==> config.mk <==
export PLATFORM = asap7
export DESIGN_NAME = vm
export DESIGN_NICKNAME = d
export VERILOG_FILES = /design/src/rtl/vm.sv
export SDC_FILE = /design/constraint.sdc
export NUM_CORES = 1
export LEC_CHECK = 0
export ABC_CLOCK_PERIOD_IN_PS = 720
export BUFFER_PORTS_ARGS = -buffer_cell BUFx2_ASAP7_75t_R
export CORE_MARGIN = 1.5
export CORE_UTILIZATION = 55
export CORNER = TC
export DETAILED_ROUTE_END_ITERATION = 16
export PLACE_DENSITY = 0.87
export SLEW_MARGIN = 20
export SYNTH_ARGS = -nofsm -noshare
export SYNTH_HDL_FRONTEND = slang
export SYNTH_SLANG_ARGS = --single-unit
==> constraint.sdc <==
# times in ps, capacitances in fF
create_clock -name clk -period 720 [get_ports clk]
set_clock_uncertainty 10 [all_clocks]
set_input_delay 108 -clock clk [delete_from_list [all_inputs] [get_ports clk]]
set_output_delay 108 -clock clk [all_outputs]
set_load 2 [all_outputs]
==> src/rtl/vm.sv <==
// Coin-operated vending controller: credit held as states S0..S30 (Rs5 steps),
// one-cycle registered dispense pulses with change/refund on the same cycle.
module vm (
    input  logic       clk,
    input  logic       reset,
    input  logic       cancel,
    input  logic [1:0] sel,
    input  logic [1:0] coin,
    output logic       pa,
    output logic       pb,
    output logic       pc,
    output logic [4:0] change,
    output logic [2:0] o_state
);

    typedef enum logic [2:0] {
        S0  = 3'd0,
        S5  = 3'd1,
        S10 = 3'd2,
        S15 = 3'd3,
        S20 = 3'd4,
        S25 = 3'd5,
        S30 = 3'd6
    } state_t;

    state_t     r_state;
    logic       r_pa;
    logic       r_pb;
    logic       r_pc;
    logic [4:0] r_change;

    logic [4:0] w_credit;
    logic       w_coin_valid;
    logic [2:0] w_coin_steps;
    logic [4:0] w_coin_val;
    logic [3:0] w_sum_steps;
    logic       w_sel_valid;
    logic [4:0] w_price;
    logic       w_afford;

    // State encoding is the credit in Rs5 units, so credit = state * 5.
    assign w_credit     = {r_state, 2'b00} + {2'b00, r_state};
    assign w_coin_valid = (coin == 2'b01) || (coin == 2'b10);
    assign w_coin_steps = {1'b0, coin};
    assign w_coin_val   = {w_coin_steps, 2'b00} + {2'b00, w_coin_steps};
    assign w_sum_steps  = {1'b0, r_state} + {1'b0, w_coin_steps};

    always_comb begin
        w_sel_valid = 1'b1;
        w_price     = 5'd0;
        case (sel)
            2'b00:   w_price = 5'd5;
            2'b01:   w_price = 5'd10;
            2'b10:   w_price = 5'd20;
            default: w_sel_valid = 1'b0;
        endcase
    end

    assign w_afford = w_sel_valid && (w_price <= w_credit);

    // Priority per edge: reset, cancel, coin, selection.
    always_ff @(posedge clk) begin
        if (reset) begin
            r_state  <= S0;
            r_pa     <= 1'b0;
            r_pb     <= 1'b0;
            r_pc     <= 1'b0;
            r_change <= 5'd0;
        end else begin
            r_pa     <= 1'b0;
            r_pb     <= 1'b0;
            r_pc     <= 1'b0;
            r_change <= 5'd0;
            if (cancel) begin
                r_change <= w_credit;
                r_state  <= S0;
            end else if (w_coin_valid) begin
                if (w_sum_steps > 4'd6) begin
                    r_change <= w_coin_val;
                end else begin
                    r_state <= state_t'(w_sum_steps[2:0]);
                end
            end else if (w_afford) begin
                r_pa     <= (sel == 2'b00);
                r_pb     <= (sel == 2'b01);
                r_pc     <= (sel == 2'b10);
                r_change <= w_credit - w_price;
                r_state  <= S0;
            end
        end
    end

    assign pa      = r_pa;
    assign pb      = r_pb;
    assign pc      = r_pc;
    assign change  = r_change;
    assign o_state = r_state;

endmodule

==> results of run 1 <==
-- per-layer routing --
| layer | global-route usage [%] | vias to the layer above |
|---|---|---|
| M2 | 9.68 | 531 |
| M1 | - | 409 |
| M7 | 0 | - |
| M4 | 1.77 | 15 |
| M3 | 11.8 | 66 |
| M6 | 0 | 0 |
| M5 | 2.29 | 0 |
-- kinds of logic after synthesis --
logic type / after synthesis / synth area share, %
adders and majority gates: 3 / 4.56
buffers and inverters: 27 / 12.8
DFF: 11 / 23.9
AOI/OAI and AO/OA: 29 / 25.6
and+or+nand+nor: 37 / 24.8
xor gates and xnor gates: 7 / 8.35
-- layout make-up --
class | instances | area (um2)
inverters | 20 | 0.962
repair buffers | 17 | 1.24
multi-input cells | 76 | 8.51
fillers | 132 | 7.35
clock buffers | 4 | 0.292
flip-flops and latches | 11 | 3.21
well taps | 34 | 0.991
-- sequential cells by signal (all words and copies together) (netlist names) --
register  flops
change        5
o_state       3
pa            1
pb            1
pc            1
-- worst min path at each step --
stage | start | endpoint | depth (start not counted)
5_1_grt | reset | change[1] | 2
4_1_cts | reset | change[1] | 2
3_3_place_gp | o_state[0] | o_state[0] | 1
2_1_floorplan | o_state[0] | o_state[0] | 2
6_report | reset | change[1] | 2
3_5_place_dp | o_state[0] | o_state[0] | 1
-- cells in the mapped netlist (all sizes together) (2+ instances only) --
master and n:
OA211 2, OR2 2, BUF 7, AND3 5, OR3 8, XNOR2 3, AO21 4, DFFHQN 11
XOR2 4, AND2 10, NOR2 7, AO221 4, AO32 3, OA21 10, INV 20, FA 3
OR4 2
-- metrics by stage --
stage,worst slack [ps],instances
finish,292,162
global route,279,162
CTS,294,162
detailed placement,287,158
global placement,297,158
floorplan,315,114
-- worst register-to-register path: stages (launching register included) --
cell and delay, ps:
DFFHQNx1 98, INVx2 33, AND2x2 33, FAx1 90, OR2x2 42, OA21x2 24, OR3x1 38, OR3x1 36
AOI21x1 12
-- power by group through the flow --
| stage | Clock [mW] | Combinational [mW] | Sequential, mW |
|---|---|---|---|
| after floorplan | 0 | 0.0122 | 0.0195 |
| after global placement | 0 | 0.0128 | 0.0200 |
| after detailed placement | 0 | 0.0131 | 0.0200 |
| after CTS | 0.0118 | 0.0131 | 0.0192 |
| after global routing | 0.0125 | 0.0137 | 0.0192 |
| final | 0.0117 | 0.0132 | 0.0192 |
==> flow_metrics.py, run 1 <==
metrics = {
    "layout": {
        "fin_area_um2": 15.2,
        "drive_above_1_share_pct": 45.3,
        "post-route-util_pct": 67.4,
        "n_antenna_cell": 0,
        "syn_to_final_growth_pct": 13.1,
        "layout.nets": 139,
        "layout_commonest_cell": "BUFx2",
        "final_cell_mix": "BUFx2 (21), INVx1 (16), DFFHQNx1 (11), AND2x2 (10), OA21x2 (10)",
    },
    "routing": {
        "route.detailed.drc": 0,
        "m2_length_um": 79,
        "wl_per_cell_um": 1.53,
        "drt-pass1-iter-count": 4,
        "wl_m3_um": 135,
        "via_per_inst": 6.30,
        "drt-initial-drc-count": 55,
        "wl_um": 248,
        "dr.max_layer_used": "M5",
        "vias": 1021,
        "drtAntennaViolNets": 0,
        "wl_m4_um": 23,
    },
    "power": {
        "ir_drop_mv": 1.22,
        "power_density_nw_per_um2": 2900,
        "cellLeakagePower_nw": 13.2,
        "comb_power_share_pct": 29.9,
        "p_sw_mw": 0.0135,
        "intPower_mw": 0.0306,
        "clkPwrFrac_pct": 26.5,
        "p_seq_share_pct": 43.6,
        "switching_share_pct": 30.5,
        "power_mw": 0.0441,
    },
    "job": {
        "drv_cap": 0,
    },
    "logic_synthesis": {
        "synth_top_cell_area_share_pct": 23.9,
        "ys_ff_latch": 11,
        "synth.distinct_cells": 31,
        "ys.flop_type": "DFFHQNx1",
        "postSynth.asyncResetShare_pct": 0,
        "synth_area_um2": 13.4,
        "synth_seq_area_share_pct": 23.9,
        "syn_nets": 124,
        "yosys.area.top_type": "DFFHQNx1",
        "syn_area_per_cell_um2": 0.118,
        "yosysWarnings": 1,
        "syn-instance-count": 114,
        "synth_area_leaders": "DFFHQNx1 (24%), OA21x2 (7.6%), AND2x2 (6.5%), INVx1 (5.2%), OR3x1 (5.2%)",
    },
    "critical_path": {
        "cp.depth": 8,
        "max_stage_delay_ps": 98,
        "r2r_slack_ps": 292,
        "crit_path_end_kind": "flip-flop",
        "worstReg2RegEnd": "change[1]",
        "cp.arrival_ps": 446,
        "path_buf_inv": 1,
        "cp.required_ps": 738,
        "rr_worst_depth": 8,
        "worstPathMaxFanout": 12,
        "slowest_stage": "DFFHQNx1",
        "regToRegStartpoint": "o_state[0]",
        "crit_family": "simple AND/OR/NAND/NOR gates",
        "path_class": "reg2reg",
        "cpMostUsedCell": "OR3x1",
        "worstSetupEndpoint": "change[1]",
        "startpoint": "o_state[0]",
        "startpoint_type": "flip-flop",
        "path_cells": "INVx2, AND2x2, FAx1, OR2x2, OA21x2, OR3x1, OR3x1, AOI21x1",
    },
    "sta": {
        "hold_viol": 0,
        "finalSetupViolCount": 0,
        "whs_ps": 77.6,
        "worst_pin_slew_ps": 112,
        "rsz0062_at_grt": "false",
        "max_freq_ghz": 2.34,
        "maxSlewHeadroom_pct": 65.1,
        "slew_violations": 0,
        "layout_worst_path_cycle_share_pct": 59.5,
        "tns_ps": 0,
        "period_needed_ps": 428,
    },
    "clock_network": {
        "cts_buffer_depth": 2,
        "htreeDepth": 1,
        "clock-sinks": 11,
        "post-cts-setup-buffer-count": 0,
        "post_cts_resized": 0,
        "clkTransAtPathRegs_ps": 21,
        "cts_root_buffer": "BUFx2",
        "hold_buffers": 0,
        "insertion_delay_ps": 40,
        "cts_tree": "built",
        "cts_buffers": 3,
    },
    "die": {
        "row_count": 17,
        "dieArea_um2": 63.1,
        "die_w_um": 7.94,
        "die_height_um": 7.94,
        "ios": 18,
        "core_area_um2": 22.6,
        "start_util_pct": 59.6,
    },
    "grt": {
        "gr-total-overflow": 0,
        "grt_pass1_wl_um": 419,
        "grt_max_degree": 13,
        "grt_usage_pct": 5.31,
        "grt_pass1_vias": 1001,
    },
    "place": {
        "hpwlAfterDp_um": 200,
        "placed_area_um2": 14.9,
        "port_buffers": 17,
        "gp_congestion": 0.498,
    },
    "min_path": {
        "hold_path_class": "in2reg",
    },
    "status": {
        "outcome": "finished clean",
    },
}
Note: power is estimated with default switching activity, not from simulation.
==> run 2: changes to the inputs <==
- ABC_CLOCK_PERIOD_IN_PS: 720 -> 370
- CORE_UTILIZATION: 55 -> 50
- PLACE_DENSITY: 0.87 -> 0.83
- clock period: 720 -> 370 ps (I/O delays scaled with it)
==> run 2 against run 1 <==
- setup slack worse by 260 ps
- design area grew 3.8%
- maximum frequency increased by 28%
- first-iteration DRC count is 25% lower
- via count rose by 4.1%
- wire length rose by 2.4%
- count of clock-buffer cells in the layout is the same
- worst hold slack worse by 51 ps
- sequential share of layout area shrank 0.78 points
- utilization decreased by 4.1 points
- register-to-register slack got worse by 260 ps
- combinational power up 110%
==> flow_metrics.py, run 2 (synthesized netlist as in run 1, its figures left out) <==
metrics = {
    "status": {
        "outcome": "finished clean",
    },
    "routing": {
        "via_per_inst": 6.25,
        "drt-initial-drc-count": 41,
        "drtAntennaViolNets": 0,
        "wl_um": 254,
        "route.detailed.drc": 0,
        "vias": 1063,
        "drt-pass1-iter-count": 2,
        "wl_per_cell_um": 1.49,
    },
    "grt": {
        "grt_max_degree": 12,
        "grt_usage_pct": 4.95,
        "grt_pass1_wl_um": 443,
        "grt_pass1_vias": 1034,
        "gr-total-overflow": 0,
    },
    "die": {
        "core_area_um2": 24.9,
        "die_w_um": 8.19,
        "die_height_um": 8.19,
        "row_count": 18,
        "ios": 18,
        "dieArea_um2": 67.0,
        "start_util_pct": 53.9,
    },
    "min_path": {
        "hold_path_class": "in2reg",
    },
    "critical_path": {
        "cp.required_ps": 388,
        "worstPathMaxFanout": 6,
        "cp.arrival_ps": 353,
        "crit_path_end_kind": "flip-flop",
        "path_class": "reg2reg",
        "startpoint_type": "flip-flop",
    },
    "clock_network": {
        "clkTransAtPathRegs_ps": 21,
        "post-cts-setup-buffer-count": 0,
        "hold_buffers": 0,
        "post_cts_resized": 0,
        "cts_tree": "built",
        "htreeDepth": 1,
        "cts_buffer_depth": 2,
        "cts_root_buffer": "BUFx2",
        "insertion_delay_ps": 40,
        "clock-sinks": 11,
        "cts_buffers": 3,
    },
    "sta": {
        "finalSetupViolCount": 0,
        "max_freq_ghz": 2.98,
        "slew_violations": 0,
        "period_needed_ps": 335,
        "hold_viol": 0,
        "maxSlewHeadroom_pct": 72.2,
        "whs_ps": 26.3,
        "rsz0062_at_grt": "false",
        "tns_ps": 0,
        "layout_worst_path_cycle_share_pct": 90.6,
        "worst_pin_slew_ps": 89.1,
    },
    "power": {
        "cellLeakagePower_nw": 14.1,
        "power_mw": 0.0873,
        "power_density_nw_per_um2": 5530,
        "ir_drop_mv": 2.46,
    },
    "layout": {
        "layout.nets": 145,
        "fin_cells": 170,
        "syn_to_final_growth_pct": 17.5,
        "final_cell_mix": "BUFx2 (21), INVx1 (16), DFFHQNx1 (11), AND2x2 (10), OA21x2 (10)",
        "drive_above_1_share_pct": 47.8,
        "n_antenna_cell": 0,
        "layout_commonest_cell": "BUFx2",
        "largest_reg_flops": 5,
        "post-route-util_pct": 63.3,
    },
    "job": {
        "drv_cap": 0,
    },
    "place": {
        "place_inst": 166,
        "port_buffers": 17,
        "hpwlAfterDp_um": 211,
        "gp_congestion": 0.463,
    },
}
-- run 2: cell types whose count changed in the layout (fill, tap and decap cells not counted), sizes merged --
cell  change
BUF       +6
-- run 2: power breakdown --
group	leakage, nW	internal (mW)	switching (mW)	total (mW)
clock	0.273	0.0109	0.0116	0.0225
sequential	2.42	0.0360	0.000476	0.0365
combinational	11.4	0.0141	0.0142	0.0283
total	14.1	0.0611	0.0262	0.0873
-- run 2: layer usage --
metal,share of wire (%),wire length (um),track usage [%]
M2,31,79,9.72
M6,0,0,0
M5,5.1,13,2.03
M3,53,134,10.7
M7,0,0,0
M4,11,27,1.57
-- run 2: final timing paths --
path,from,to,slack (ps),depth (start not counted)
max,o_state[0],change[1],35,8
min,reset,change[1],26,2
max reg2reg,o_state[0],change[1],35,8
min reg2reg,o_state[1],change[1],75,3
-- run 2: final cells by class --
class / count / area (um2)
Clock buffer: 4 / 0.292
Fill cell: 143 / 9.14
Inverter: 20 / 0.962
Multi-Input combinational cell: 76 / 8.51
Sequential cell: 11 / 3.21
Tap cell: 36 / 1.05
Timing Repair Buffer: 23 / 1.76
-- run 2: critical path: stages, from the launching register on --
cell      delay (ps)
DFFHQNx1          61
INVx2             11
AND2x2            23
FAx1              77
OR2x2             32
OA21x2            23
OR3x1             38
OR3x1             35
AOI21x1           12
-- run 2: through the flow --
step	worst slack (ps)	cell area, um2
6_report	34.8	15.8
5_1_grt	24.7	15.8
4_1_cts	34.1	15.8
3_5_place_dp	27.9	15.5
3_3_place_gp	33.4	15.5
2_1_floorplan	11.5	13.4
==> run 3: changes to the inputs <==
- ABC_CLOCK_PERIOD_IN_PS: 370 -> 290
- clock period: 370 -> 290 ps (I/O delays scaled with it)
==> run 3 against run 2 <==
- the flow now finishes with violations (negative setup slack)
- wire length increased by 4.7%
- maximum frequency increased by 5.8%
- design area increased by 9.0%
- first-iteration DRC count decreased by 46%
- setup slack got worse by 62 ps
- clock power increased by 28%
- sequential share of layout area decreased by 1.7 points
- power increased by 33%
- critical path type unchanged
- largest cell class unchanged
==> flow_metrics.py, run 3 (synthesized netlist as in run 1, its figures left out) <==
metrics = {
    "clock_network": {
        "htreeDepth": 1,
        "clock-sinks": 11,
        "cts_buffer_depth": 2,
        "cts_root_buffer": "BUFx2",
        "insertion_delay_ps": 40,
        "hold_buffers": 0,
        "clkTransAtPathRegs_ps": 22,
        "cts_buffers": 3,
        "cts_tree": "built",
    },
    "sta": {
        "rsz0062_at_grt": "true",
        "maxSlewHeadroom_pct": 79.8,
        "finalSetupViolCount": 7,
        "slew_violations": 0,
        "hold_viol": 0,
        "worst_pin_slew_ps": 64.7,
        "worst_slack_ps": -26.8,
        "max_freq_ghz": 3.16,
        "layout_worst_path_cycle_share_pct": 109,
        "tns_ps": -132,
        "period_needed_ps": 317,
    },
    "grt": {
        "grt_pass1_wl_um": 451,
        "grt_usage_pct": 5.00,
        "grt_max_degree": 11,
        "gr-total-overflow": 0,
        "grt_pass1_vias": 1079,
    },
    "routing": {
        "drt-pass1-iter-count": 3,
        "wl_per_cell_um": 1.45,
        "wl_m4_um": 36,
        "route.detailed.drc": 0,
        "vias": 1125,
        "m2_length_um": 84,
        "wl_m3_um": 132,
        "drt-initial-drc-count": 22,
        "via_per_inst": 6.15,
        "wl_um": 266,
        "drtAntennaViolNets": 0,
    },
    "critical_path": {
        "crit_path_end_kind": "flip-flop",
        "cpMostUsedCell": "OR3x1",
        "max_stage_delay_ps": 63,
        "path_class": "reg2reg",
        "cp.depth": 8,
        "path_buf_inv": 2,
        "cp.required_ps": 310,
        "cp.arrival_ps": 337,
        "startpoint_type": "flip-flop",
        "worstPathMaxFanout": 4,
        "path_cells": "INVx2, AND2x4, FAx1, BUFx3, OA21x2, OR3x1, OR3x1, AOI21x1",
        "crit_family": "simple AND/OR/NAND/NOR gates",
        "slowest_stage": "FAx1",
        "rr_worst_depth": 8,
    },
    "die": {
        "start_util_pct": 53.9,
        "core_area_um2": 24.9,
        "die_w_um": 8.19,
        "row_count": 18,
        "ios": 18,
        "die_height_um": 8.19,
        "dieArea_um2": 67.0,
    },
    "layout": {
        "nFillCells": 126,
        "syn_to_final_growth_pct": 28.0,
        "drive_above_1_share_pct": 53.7,
        "n_antenna_cell": 0,
        "post-route-util_pct": 69.0,
        "largest_reg_flops": 5,
        "multi_input_area_um2": 8.69,
        "layout.nets": 158,
        "final_cell_mix": "BUFx2 (21), BUFx3 (17), INVx1 (15), DFFHQNx1 (11), OA21x2 (10)",
        "layout_commonest_cell": "BUFx2",
        "regArea_um2": 3.21,
        "fin_cells": 183,
    },
    "status": {
        "outcome": "finished, violations left",
        "violations": "negative setup slack",
    },
    "place": {
        "hpwlAfterDp_um": 214,
        "port_buffers": 17,
        "place_inst": 175,
        "gp_congestion": 0.511,
    },
    "power": {
        "comb_power_share_pct": 35.0,
        "power_density_nw_per_um2": 6740,
        "switching_share_pct": 30.0,
        "p_seq_share_pct": 40.1,
        "clkPwrFrac_pct": 24.9,
        "ir_drop_mv": 2.75,
        "cellLeakagePower_nw": 16.6,
        "p_sw_mw": 0.0348,
        "intPower_mw": 0.0812,
    },
    "min_path": {
        "hold_path_class": "in2reg",
        "hold_depth": 2,
    },
    "job": {
        "drv_cap": 0,
    },
}
## run 3: changes by cell type in the layout (fill, tap and decap cells not counted), sizes merged
cell / previous run / this run
BUF: 27 / 40
## run 3: through the flow
step | setup WS (ps) | power (mW) | hold slack, ps | cell area (um2)
floorplan | -65.4 | 0.0790 | 50.6 | 13.6
global placement | -31.0 | 0.0867 | 58.1 | 16.5
detailed placement | -41.4 | 0.0873 | 59.4 | 16.5
CTS | -24.5 | 0.116 | 12.9 | 17.1
global route | -31.3 | 0.119 | 14.3 | 17.2
finish | -26.8 | 0.116 | 13.5 | 17.2
## run 3: per-layer routing
metal	up-vias	part of all wire [%]	track usage, %
M6	0	0	0
M2	567	32	10.4
M5	0	4.9	1.48
M7	-	0	0
M3	93	50	10.7
M1	447	-	-
M4	18	14	1.69
## run 3: timing repair
item                       4_1_cts  5_1_grt
cloned                           0        0
setup endpoints to repair        7        7
pin swaps                        8        5
setup buffers                    3        2
gates resized for setup          3        2
## run 3: final timing paths
path               from        end  slack (ps)
min reg2reg  o_state[2]  change[4]          88
max reg2reg  o_state[0]  change[1]         -27
min               reset  change[1]          13
max          o_state[0]  change[1]         -27
## run 3: power groups by stage
stage	Clock, mW	Combinational [mW]	Sequential [mW]
2_1_floorplan	0	0.0307	0.0483
3_3_place_gp	0	0.0384	0.0483
3_5_place_dp	0	0.0390	0.0483
4_1_cts	0.0291	0.0402	0.0466
5_1_grt	0.0302	0.0421	0.0465
6_report	0.0289	0.0406	0.0466
## run 3: cell type report
cell class,count,share of cell area (%)
multi-input combinational,76,50.5
tap,36,6.10
sequential,11,18.6
timing repair buffer,36,17.4
inverter,20,5.68
clock buffer,4,1.69
